$ cat src/rtl/map_arbiter.sv
`default_nettype none
// ============================================================================
//  Module   : map_arbiter
//  Brief    : Shares one combinational map ROM between the pixel-timed map
//             overlay (priority, one-entry cell cache) and the stallable wall
//             tracer (request/ack, with a starvation limit).
//  Revision : 1.0 - initial release
// ============================================================================
module map_arbiter #(
    parameter int MAP_WIDTH_BITS  = 4,
    parameter int MAP_HEIGHT_BITS = 4,
    parameter int MAX_WAIT        = 3
) (
    input  logic                       clk,
    input  logic                       reset,
    input  logic                       ov_req,
    input  logic [MAP_WIDTH_BITS-1:0]  ov_col,
    input  logic [MAP_HEIGHT_BITS-1:0] ov_row,
    output logic                       ov_val,
    output logic                       ov_valid,
    input  logic                       tr_req,
    input  logic [MAP_WIDTH_BITS-1:0]  tr_col,
    input  logic [MAP_HEIGHT_BITS-1:0] tr_row,
    output logic                       tr_ack,
    output logic                       tr_val,
    output logic [MAP_WIDTH_BITS-1:0]  o_map_col,
    output logic [MAP_HEIGHT_BITS-1:0] o_map_row,
    input  logic                       i_map_val
);

    localparam int         c_TAG_W    = MAP_WIDTH_BITS + MAP_HEIGHT_BITS;
    localparam logic [3:0] c_MAX_WAIT = 4'(MAX_WAIT);

    logic [c_TAG_W-1:0] r_tag;
    logic               r_tag_valid;
    logic [3:0]         r_wait_cnt;
    logic               r_ov_val;
    logic               r_ov_valid;
    logic               r_tr_ack;
    logic               r_tr_val;

    logic [c_TAG_W-1:0] w_ov_addr;
    logic               w_hit;
    logic               w_ov_need;
    logic               w_force_tr;
    logic               w_gnt_ov;
    logic               w_gnt_tr;

    assign w_ov_addr = {ov_col, ov_row};

    // Cache lookup, starvation override and grant decision for this cycle.
    // The tracer is blocked during its ack cycle because it still presents
    // the request it has just been answered for.
    always_comb begin
        w_hit      = ov_req && r_tag_valid && (w_ov_addr == r_tag);
        w_ov_need  = ov_req && !w_hit;
        w_force_tr = tr_req && !r_tr_ack && (r_wait_cnt == c_MAX_WAIT);
        w_gnt_ov   = !reset && w_ov_need && !w_force_tr;
        w_gnt_tr   = !reset && tr_req && !r_tr_ack && !w_gnt_ov;
    end

    // ROM address: overlay only when it owns the cycle, tracer otherwise
    // (idle cycles included, so the tracer address is already settled).
    always_comb begin
        o_map_col = tr_col;
        o_map_row = tr_row;
        if (w_gnt_ov) begin
            o_map_col = ov_col;
            o_map_row = ov_row;
        end
    end

    // Overlay side: cache fill on a granted miss; a hit leaves ov_val as is
    // since it already holds the cached cell. A pre-empted miss reports
    // not-valid and the overlay draws the stale value for that pixel.
    always_ff @(posedge clk) begin
        if (reset) begin
            r_ov_val    <= 1'b0;
            r_ov_valid  <= 1'b0;
            r_tag       <= '0;
            r_tag_valid <= 1'b0;
        end else begin
            r_ov_valid <= ov_req && (w_hit || w_gnt_ov);
            if (w_gnt_ov) begin
                r_ov_val    <= i_map_val;
                r_tag       <= w_ov_addr;
                r_tag_valid <= 1'b1;
            end
        end
    end

    // Tracer side: one-cycle ack carrying the read value, plus the count of
    // consecutive cycles a pending request has lost to the overlay.
    always_ff @(posedge clk) begin
        if (reset) begin
            r_tr_ack   <= 1'b0;
            r_tr_val   <= 1'b0;
            r_wait_cnt <= 4'd0;
        end else begin
            r_tr_ack <= w_gnt_tr;
            if (w_gnt_tr) begin
                r_tr_val <= i_map_val;
            end
            if (w_gnt_tr || !tr_req) begin
                r_wait_cnt <= 4'd0;
            end else if (!r_tr_ack && (r_wait_cnt != c_MAX_WAIT)) begin
                r_wait_cnt <= r_wait_cnt + 4'd1;
            end
        end
    end

    assign ov_val   = r_ov_val;
    assign ov_valid = r_ov_valid;
    assign tr_ack   = r_tr_ack;
    assign tr_val   = r_tr_val;

endmodule
`default_nettype wire

$ cat config.mk
export PLATFORM = ihp-sg13g2
export DESIGN_NAME = map_arbiter
export DESIGN_NICKNAME = d
export VERILOG_FILES = /design/src/rtl/map_arbiter.sv
export SDC_FILE = /design/constraint.sdc
export NUM_CORES = 1
export LEC_CHECK = 0
export BUFFER_PORTS_ARGS = -buffer_cell sg13g2_buf_4
export CAP_MARGIN = 20
export CORE_UTILIZATION = 47
export CTS_CLUSTER_DIAMETER = 40
export DETAILED_ROUTE_END_ITERATION = 8
export GPL_TIMING_DRIVEN = 0
export PLACE_DENSITY = 0.77
export SLEW_MARGIN = 20
export SYNTH_ARGS = -nofsm -noshare
export SYNTH_HDL_FRONTEND = slang
export SYNTH_SLANG_ARGS = --single-unit
export TNS_END_PERCENT = 20
$ cat constraint.sdc
create_clock -name clk -period 0.9 [get_ports clk]
set_input_delay 0.045 -clock clk [delete_from_list [all_inputs] [get_ports clk]]
set_output_delay 0.045 -clock clk [all_outputs]
set_load 0.005 [all_outputs]
* After elaboration in Yosys (flattened, before gate mapping)
Index checks and enable logic that the tools add are counted.
Widths: inputs -> output; s select.
** Storage, ports and cells
- Input port bits :: 21
- Word-level logic and storage cells :: 34
- Register bits :: 17
** Operators by class
- Reductions and logical operators :: 21
- $add $sub $neg :: 1
- Muxes and demuxes :: 2
- Equal/unequal tests :: 3
** Operators by type and width (number)
- $logic_and 1x1->1 :: 12
- $eq 8x8->1 :: 1
- $mux 4 :: 2
- $logic_not 1->1 :: 6
- $add 4x1->4 const B :: 1
- $eq 4x2->1 const B :: 1
- $ne 4x2->1 const B :: 1
- $logic_or 1x1->1 :: 2
- $reduce_or 2->1 :: 1

* Logic depth before layout (Yosys ltp)
Gate-level depths: netlist (run 1).
- Depth in word-level cells :: 10
- Gate-level depth with buffers :: 6

* Least setup slack after synthesis (run 1)
Ideal clock, no wire load.
- Path kind :: reg-to-output
- From :: reg r_tr_ack (netlist: tr_ack)
- To :: out o_map_col[0]
- Arrival :: 1021 ps
- Cell stages (with the launch flop) :: 7
- Setup slack :: -166 ps
- Cells stage by stage :: dfrbpq_1 nand2b_1 nor3_1 nand2b_1 buf_4 nor3_2 mux2_1
** Between the ends
- Word-level cells in the longest chain between the ends :: 6
** RTL lines
- start, declared :: RTL line 39 : logic r_tr_ack;
- start signal, assigned :: RTL line 100 : r_tr_ack <= w_gnt_tr;
- $logic_not 1->1 :: RTL line 57 : w_force_tr = tr_req && !r_tr_ack && (r_wait_cnt == c_MAX_WAIT);
- $logic_and 1x1->1 (2 in a row) :: RTL line 57
- $logic_not 1->1 :: RTL line 58 : w_gnt_ov = !reset && w_ov_need && !w_force_tr;
- $logic_and 1x1->1 :: RTL line 58
- $mux 4 :: RTL line 67 : if (w_gnt_ov) begin
- end, declared :: RTL line 26 : output logic [MAP_WIDTH_BITS-1:0] o_map_col,
Every way passes these cells.

* Worst setup path in the final report (run 1)
- From :: reg r_tag[6]
- To :: out o_map_col[0]
** Between the ends
- Word-level cells in the longest chain between the ends :: 7
** RTL lines
- start, declared :: RTL line 34 : logic [c_TAG_W-1:0] r_tag;
- start signal, assigned :: RTL line 86 : r_tag <= w_ov_addr;
- $eq 8x8->1 :: RTL line 55 : w_hit = ov_req && r_tag_valid && (w_ov_addr == r_tag);
- $logic_and 1x1->1 :: RTL line 55
- $logic_not 1->1 :: RTL line 56 : w_ov_need = ov_req && !w_hit;
- $logic_and 1x1->1 :: RTL line 56
- $logic_and 1x1->1 (2 in a row) :: RTL line 58
- $mux 4 :: RTL line 67
Every way passes these cells.

==> flow_metrics.tcl, run 1 <==
set metrics [dict create \
    metal2_usage_pct 17.52 \
    worstSetupStartpoint "r_tag[6]" \
    synth_seq_cells 17 \
    grt.total_usage_pct 6.438 \
    antenna_found_initial 0 \
    vdd_drop_max_uv 5681 \
    synth_area_um2 1833 \
    area_growth_pct 43.96 \
    die_area_um2 9495 \
    start_util_pct 48.93 \
    wl_per_cell_um 23.02 \
    critical_path.most_common_cell "buf_8" \
    violations "setup timing" \
    first_pass_iters 4 \
    post-route-drc-count 0 \
    p_per_area_nw_per_um2 612.3 \
    crit_family "simple AND/OR/NAND/NOR gates" \
    ctsHoldBuffers 0 \
    ios 33 \
    grt_pass1_wl_um 6400 \
    antennaDiodeCount 0 \
    drv_fanout 0 \
    fp.coreArea_um2 3745 \
    worstPathMaxFanout 8 \
    cp.arrival_ps 1350 \
    p_leak_nw 86.96 \
    grt-ovfl-total 0 \
    num_vias 940 \
    whs_ps 37.24 \
    path_class "reg2out" \
    total_power_w 0.001615 \
    n_fill_cell 195 \
    path_clk_slew_ps 60 \
    ys.flop_type "dfrbpq_1" \
    synth_cell_types 23 \
    port_buffers 31 \
    hold_path_class "in2reg" \
    period_share_pct 154.6 \
    grt.busiest_layer "Metal2" \
    worstMarginPinSlew_ps 254.1 \
    taps 0 \
    cp-end-kind "output pin" \
    crit_path_start_kind "flip-flop" \
    worst_path_max_delay_cell "and4_1" \
    cap_violations 0 \
    rsz0062_at_grt "yes" \
    syn_area_per_cell_um2 16.66 \
    clock_path_buffers 2 \
    globalRoutemetal4Util_pct 0 \
    grt_use_metal3_pct 9.332 \
    hp-start "ov_col[2]" \
    place_congestion 0.4691 \
    cts_tree "done" \
    setup_ws_ps -491.6 \
    nets 197 \
    crit_buf_inv 3 \
    crit_required_ps 850 \
    grt_pass1_vias 1011 \
    cts_made_buffers 5 \
    dp_hpwl_um 3148 \
    clock_latency_ps 200 \
    slew_headroom_pct 89.87 \
    drive_gt1_share_pct 29.94 \
    grt_max_degree 9 \
    critPathMaxStageDelay_ps 220 \
    rr_startpoint "r_tag[6]" \
    netlist_instances 110 \
    htreeDepth 2 \
    rows 16 \
    ant_nets 0 \
    status "finished with violations" \
    fin_worst_skew_ps 9.666 \
    vias_per_cell 5.311 \
    die_h_um 97.44 \
    final.min_clock_period_ps 1392 \
    report.final.hold_viol_count 0 \
    numClockSinks 17 \
    fmax_mhz 718.6 \
    yosys_warnings 1 \
    finalWirelength_um 4074 \
    fp.dieW_um 97.44 \
    slew_viol_final 0 \
    root_buffer "buf_2" \
    drt_iter0_markers 99 \
    crit_chain "xor2_1 -> nor4_2 -> and4_1 -> buf_8 -> nor3_2 -> buf_8 -> mux2_1 -> buf_4" \
    yosysSeqAreaShare_pct 45.45 \
    setup_violations 25 \
]
[per-layer routing]
layer / wire length, µm / part of all wire [%]
Metal2: 2449 / 60
Metal4: 108 / 2.7
Metal3: 1516 / 37
Metal5: 0 / 0
[final cells by class]
class	instances	area, µm²	area share (%)
clock buffer	5	45.36	1.719
timing repair buffer	44	620.5	23.52
clock inverter	3	16.33	0.6190
buffer	5	45.36	1.719
sequential	17	840.1	31.84
multi-input combinational	81	919.9	34.87
tie	17	123.4	4.677
inverter	5	27.22	1.032
[flip-flops by register name, indices dropped and copies added, names as in the netlist]
register,flops
tr_val,1
r_tag,8
ov_val,1
r_tag_valid,1
r_wait_cnt,4
tr_ack,1
ov_valid,1
[worst register-to-register path, stage by stage (launching register included)]
cell and delay (ps):
dfrbpq_2 200, xor2_1 100, nor4_2 160, buf_1 110
nand4_1 190, buf_2 150, buf_4 100, nand3_1 60
a21oi_1 70
[report_power, final]
| group | total [W] | switching, W | internal [W] |
|---|---|---|---|
| Clock | 0.000301 | 0.000180 | 0.000120 |
| Sequential | 0.00107 | 0.0000124 | 0.00105 |
| Combinational | 0.000247 | 0.000100 | 0.000147 |
| Total | 0.00162 | 0.000293 | 0.00132 |
[final timing paths]
path	end	slack [ps]	cells after the start
hold / removal	r_tag[6]	40	3
hold reg to reg	r_tag_valid	310	2
setup reg to reg	r_tag[4]	-350	8
setup / recovery	o_map_col[0]	-490	8
[metrics by stage]
| stage | cells | setup WS [ps] | setup TNS [ps] | instance area, µm² | util [%] |
|---|---|---|---|---|---|
| after CTS | 174 | -492.9 | -8409 | 2573 | 68.70 |
| after floorplan | 126 | -144.7 | -2452 | 1950 | - |
| after global routing | 177 | -592.4 | -10800 | 2638 | 70.45 |
| after detailed placement | 162 | -569.0 | -8753 | 2437 | 65.07 |
| final | 177 | -491.6 | -8642 | 2638 | 70.45 |
| after global placement | 157 | -351.1 | -6070 | 2400 | 64.10 |
[cells by family (layout without fill, tap and decap cells)]
kind of cell           count (synthesis)  in the layout  share of synthesized area (%)
AND/OR/NAND/NOR                       36             36                          19.11
other                                  1             17                         0.3960
flip-flops                            17             17                          45.45
multiplexers                          10             10                          9.901
buffers and inverters                 11             62                          5.149
AO/OA/AOI/OAI                         26             26                          12.87
XOR/XNOR                               9              9                          7.129
[cell usage after synthesis (all sizes together) (2+ instances only)]
cell | count | area share, %
xnor2 | 2 | 1.6
nor3 | 4 | 2.4
xor2 | 7 | 5.5
nand2 | 3 | 1.2
nor4 | 2 | 1.8
nand3 | 13 | 6.4
nor2b | 7 | 3.5
a21oi | 13 | 6.4
nand2b | 2 | 0.99
dfrbpq | 17 | 45
mux2 | 10 | 9.9
inv | 5 | 1.5
and2 | 2 | 0.99
o21ai | 13 | 6.4
buf | 6 | 3.7
[timing repair]
item	in CTS	in global routing
setup buffers	5	3
setup endpoints to repair	25	25
pin swaps	3	10
gates resized for setup	11	8
[placed cells by master, fill, tap and decap left out]
| master | Yosys | layout |
|---|---|---|
| nand4_1 | 1 | 1 |
| buf_2 | 0 | 7 |
| tiehi | 1 | 17 |
| dfrbpq_1 | 17 | 13 |
| nor4_1 | 1 | 1 |
| nand2_1 | 3 | 1 |
| a21oi_1 | 13 | 13 |
| nor3_1 | 3 | 1 |
| dfrbpq_2 | 0 | 4 |
| inv_1 | 5 | 8 |
| mux2_1 | 10 | 10 |
| nor2b_1 | 7 | 7 |
| and4_1 | 1 | 1 |
| buf_8 | 1 | 5 |
| nand3_1 | 13 | 13 |
| xnor2_1 | 2 | 2 |
| nor4_2 | 1 | 1 |
| xor2_1 | 7 | 7 |
| buf_4 | 1 | 31 |
| o21ai_1 | 13 | 13 |
| nand2b_1 | 2 | 2 |
| and2_1 | 2 | 2 |
| or2_1 | 1 | 1 |
| nand2_2 | 0 | 2 |
| nor3_2 | 1 | 3 |
| buf_1 | 4 | 11 |
Note: power is estimated with default switching activity, not from simulation.
==> run 2: changes to the inputs <==
--- a/config.mk
+++ b/config.mk
@@ -12,6 +12,7 @@
 export DETAILED_ROUTE_END_ITERATION = 8
 export GPL_TIMING_DRIVEN = 0
 export PLACE_DENSITY = 0.77
+export RECOVER_POWER = 100
 export SLEW_MARGIN = 20
 export SYNTH_ARGS = -nofsm -noshare
 export SYNTH_HDL_FRONTEND = slang
==> flow_metrics.tcl, run 2 (same netlist as run 1, synthesis figures left out) <==
set metrics [dict create \
    vdd_drop_max_uv 7316 \
    crit_buf_inv 3 \
    area_growth_pct 43.96 \
    wl_per_cell_um 22.95 \
    worst_path_max_delay_cell "and4_1" \
    slew_viol_final 0 \
    p_leak_nw 86.27 \
    drive_gt1_share_pct 27.68 \
    clock_latency_ps 200 \
    worstPathMaxFanout 8 \
    grt_max_degree 9 \
    ctsHoldBuffers 0 \
    place_congestion 0.4691 \
    dp_cells 162 \
    first_pass_iters 4 \
    metal4_length_um 105 \
    rows 16 \
    die_h_um 97.44 \
    dr_wl_metal3_um 1518 \
    slew_headroom_pct 89.98 \
    critPathMaxStageDelay_ps 220 \
    violations "setup timing" \
    grt.total_usage_pct 6.438 \
    fp.coreArea_um2 3745 \
    cp-end-kind "output pin" \
    final_cells 177 \
    die_area_um2 9495 \
    cts_made_buffers 5 \
    crit_chain "xor2_1 -> nor4_2 -> and4_1 -> buf_8 -> nor3_2 -> buf_8 -> mux2_1 -> buf_4" \
    htreeDepth 2 \
    fmax_mhz 712.7 \
    nets 197 \
    cts_tree "done" \
    root_buffer "buf_2" \
    taps 0 \
    top_regs "r_tag: 8 flops, r_wait_cnt: 4 flops" \
    grt_pass1_wl_um 6400 \
    report.final.hold_viol_count 0 \
    post-route-drc-count 0 \
    final_common_cell "buf_4" \
    layout_common_cells "buf_4, tiehi" \
    antennaDiodeCount 0 \
    drv_fanout 0 \
    crit_required_ps 850 \
    setup_ws_ps -503.0 \
    port_buffers 31 \
    grt_pass1_vias 1011 \
    p_per_area_nw_per_um2 611.6 \
    largest_reg_flops 8 \
    metal2_length_um 2439 \
    vias_per_cell 5.356 \
    crit_family "simple AND/OR/NAND/NOR gates" \
    setup_violations 25 \
    total_power_w 0.001613 \
    ios 33 \
    cp.arrival_ps 1360 \
    final.min_clock_period_ps 1403 \
    hold_path_class "in2reg" \
    fin_worst_skew_ps 9.872 \
    crit_path_start_kind "flip-flop" \
    drt_iter0_markers 101 \
    num_vias 948 \
    start_util_pct 48.93 \
    tns_ps -8732 \
    grt-ovfl-total 0 \
    cap_violations 0 \
    dp_hpwl_um 3148 \
    whs_ps 35.04 \
    rsz0062_at_grt "yes" \
    fp.dieW_um 97.44 \
    finalWirelength_um 4063 \
    period_share_pct 155.9 \
    antenna_found_initial 0 \
    regMostFlops "r_tag" \
    worstMarginPinSlew_ps 251.1 \
    ant_nets 0 \
    clock_path_buffers 2 \
    path_clk_slew_ps 60 \
    numClockSinks 17 \
    critical_path.most_common_cell "buf_8" \
    path_class "reg2out" \
    status "finished with violations" \
]
==> run 2: power breakdown <==
part           total, W  switching (W)  internal, W
clock network  0.000301       0.000181     0.000120
registers       0.00107      0.0000118      0.00105
logic          0.000246       0.000101     0.000145
==> run 2: tightest hold or removal path, stage by stage <==
cell and delay [ps]:
buf_4 60, nand3_1 40, a21oi_1 50
==> run 2: final timing paths <==
kind,from,endpoint,slack (ps),cells after the start
worst max-delay path,r_tag[6],o_map_col[0],-500,8
worst min-delay path,ov_col[2],r_tag[6],40,3
worst max register to register,r_tag[6],r_tag[3],-360,7
worst min register to register,r_tag_valid,r_tag_valid,310,2
==> run 2: cell type report <==
class,count,area (µm²)
Tie cell,17,123.4
Clock buffer,5,45.36
Sequential cell,17,840.1
Fill cell,195,1107
Buffer,5,45.36
Clock inverter,3,16.33
Multi-Input combinational cell,81,919.9
Timing Repair Buffer,44,620.5
Inverter,5,27.22
==> run 2: layer usage <==
| layer | GRT usage, % | part of all wire (%) | vias to the layer above |
|---|---|---|---|
| Metal3 | 9.332 | 37 | 26 |
| Metal2 | 17.52 | 60 | 408 |
| Metal4 | 0 | 2.6 | 0 |
| Metal1 | - | - | 514 |
| Metal5 | 0 | 0 | - |
==> run 2: repair_timing <==
action	CTS	global route
pin swaps	3	10
resized for setup	11	8
endpoints found under the setup margin	25	25
setup buffers	5	3
==> run 2: through the flow <==
step           utilization, %  worst slack [ps]  area [µm²]
6_report                70.45            -503.0        2638
5_1_grt                 70.45            -592.4        2638
3_3_place_gp            64.10            -351.1        2400
2_1_floorplan               -            -144.7        1950
3_5_place_dp            65.07            -569.0        2437
4_1_cts                 68.70            -492.9        2573
==> run 3: changes to the inputs <==
--- a/config.mk
+++ b/config.mk
@@ -13,6 +13,7 @@
 export GPL_TIMING_DRIVEN = 0
 export PLACE_DENSITY = 0.77
 export RECOVER_POWER = 100
+export SKIP_CTS_REPAIR_TIMING = 1
 export SLEW_MARGIN = 20
 export SYNTH_ARGS = -nofsm -noshare
 export SYNTH_HDL_FRONTEND = slang
==> flow_metrics.tcl, run 3 (same netlist as run 1, synthesis figures left out) <==
set metrics [dict create \
    hold_path_class "in2reg" \
    placedInstanceArea_um2 2437 \
    cap_violations 0 \
    largest_reg_flops 8 \
    violations "setup timing" \
    fmax_mhz 706.4 \
    top_regs "r_tag: 8 flops, r_wait_cnt: 4 flops" \
    slew_viol_final 0 \
    die_area_um2 9495 \
    vias_per_cell 5.381 \
    die_h_um 97.44 \
    path_clk_slew_ps 60 \
    htreeDepth 2 \
    nets 196 \
    area_growth_pct 44.95 \
    reg2reg_depth 6 \
    slew_headroom_pct 90.01 \
    grt.total_usage_pct 6.257 \
    fp.coreArea_um2 3745 \
    finalWirelength_um 4090 \
    fp.dieW_um 97.44 \
    start_util_pct 48.93 \
    cts_made_buffers 5 \
    final_common_cell "buf_4" \
    regMostFlops "r_tag" \
    period_share_pct 157.3 \
    setup_ws_ps -515.6 \
    fin_worst_skew_ps 9.213 \
    num_vias 947 \
    crit_required_ps 850 \
    setup_violations 25 \
    worstMarginPinSlew_ps 250.5 \
    final.min_clock_period_ps 1416 \
    layout_common_cells "buf_4, tiehi, nand3_1, o21ai_1, dfrbpq_1" \
    cp.arrival_ps 1370 \
    ant_nets 0 \
    antenna_found_initial 0 \
    grt_pass1_vias 985 \
    rows 16 \
    post-place-ws_ps -569.0 \
    final_cell_area_um2 2656 \
    root_buffer "buf_2" \
    first_pass_iters 4 \
    clock_path_buffers 2 \
    numClockSinks 17 \
    crit_path_start_kind "flip-flop" \
    drt_iter0_markers 55 \
    port_buffers 31 \
    ios 33 \
    report.final.hold_viol_count 0 \
    wl_per_cell_um 23.24 \
    rsz0062_at_grt "yes" \
    grt_max_degree 9 \
    antennaDiodeCount 0 \
    grt_pass1_wl_um 6235 \
    drive_gt1_share_pct 28.41 \
    post-route-drc-count 0 \
    p_leak_nw 84.97 \
    worstPathMaxFanout 8 \
    dp_hpwl_um 3148 \
    p_per_area_nw_per_um2 608.5 \
    vdd_drop_max_uv 6125 \
    drv_fanout 0 \
    path_class "reg2out" \
    place_congestion 0.4691 \
    status "finished with violations" \
    cp-end-kind "output pin" \
    clock_latency_ps 190 \
    hold_depth 3 \
    taps 0 \
    grt-ovfl-total 0 \
    cts_tree "done" \
    tns_ps -9625 \
    n_fill_cell 192 \
]
## run 3: stage by stage
stage	total power (W)	utilization (%)	hold WS, ps	std cells
after global routing	0.001690	70.93	17.50	176
after detailed placement	0.001304	65.07	236.4	162
final	0.001616	70.93	40.10	176
after floorplan	0.001182	-	153.8	126
after global placement	0.001292	64.10	231.9	157
after CTS	0.001599	66.72	24.94	170
## run 3: worst max-delay path, stage by stage (launching register included)
cell and delay [ps]:
dfrbpq_2 200, xor2_1 100, nor4_2 160, and4_1 230, buf_8 100, nor3_2 40
buf_8 100, mux2_1 160, buf_8 90
## run 3: path summary, 6_finish.rpt
kind	startpoint	endpoint	slack, ps
max	r_tag[6]	o_map_col[0]	-520
min	ov_row[2]	r_tag[2]	40
max reg2reg	r_tag[6]	ov_val	-390
min reg2reg	r_tag[0]	r_tag[0]	330
## run 3: area by class of cell
type                    instances  area, µm²  area share, %
plain buffers                   5      45.36          1.708
flip-flops and latches         17      841.9          31.69
clock buffers                   5      45.36          1.708
tie cells                      17      123.4          4.645
clock inverters                 3      16.33         0.6148
repair buffers                 43      629.6          23.70
multi-input cells              81      927.2          34.90
inverters                       5      27.22          1.025
## run 3: metal layers
metal,up-vias,global-route usage [%],routed length (µm)
Metal1,511,-,-
Metal2,414,16.89,2427
Metal3,22,9.176,1558
Metal4,0,0,104
Metal5,-,0,0
## run 3: where the power goes
group	total, W	switching, W	internal (W)
sequential	0.00107	0.0000117	0.00106
clock	0.000298	0.000178	0.000120
combinational	0.000251	0.000102	0.000148
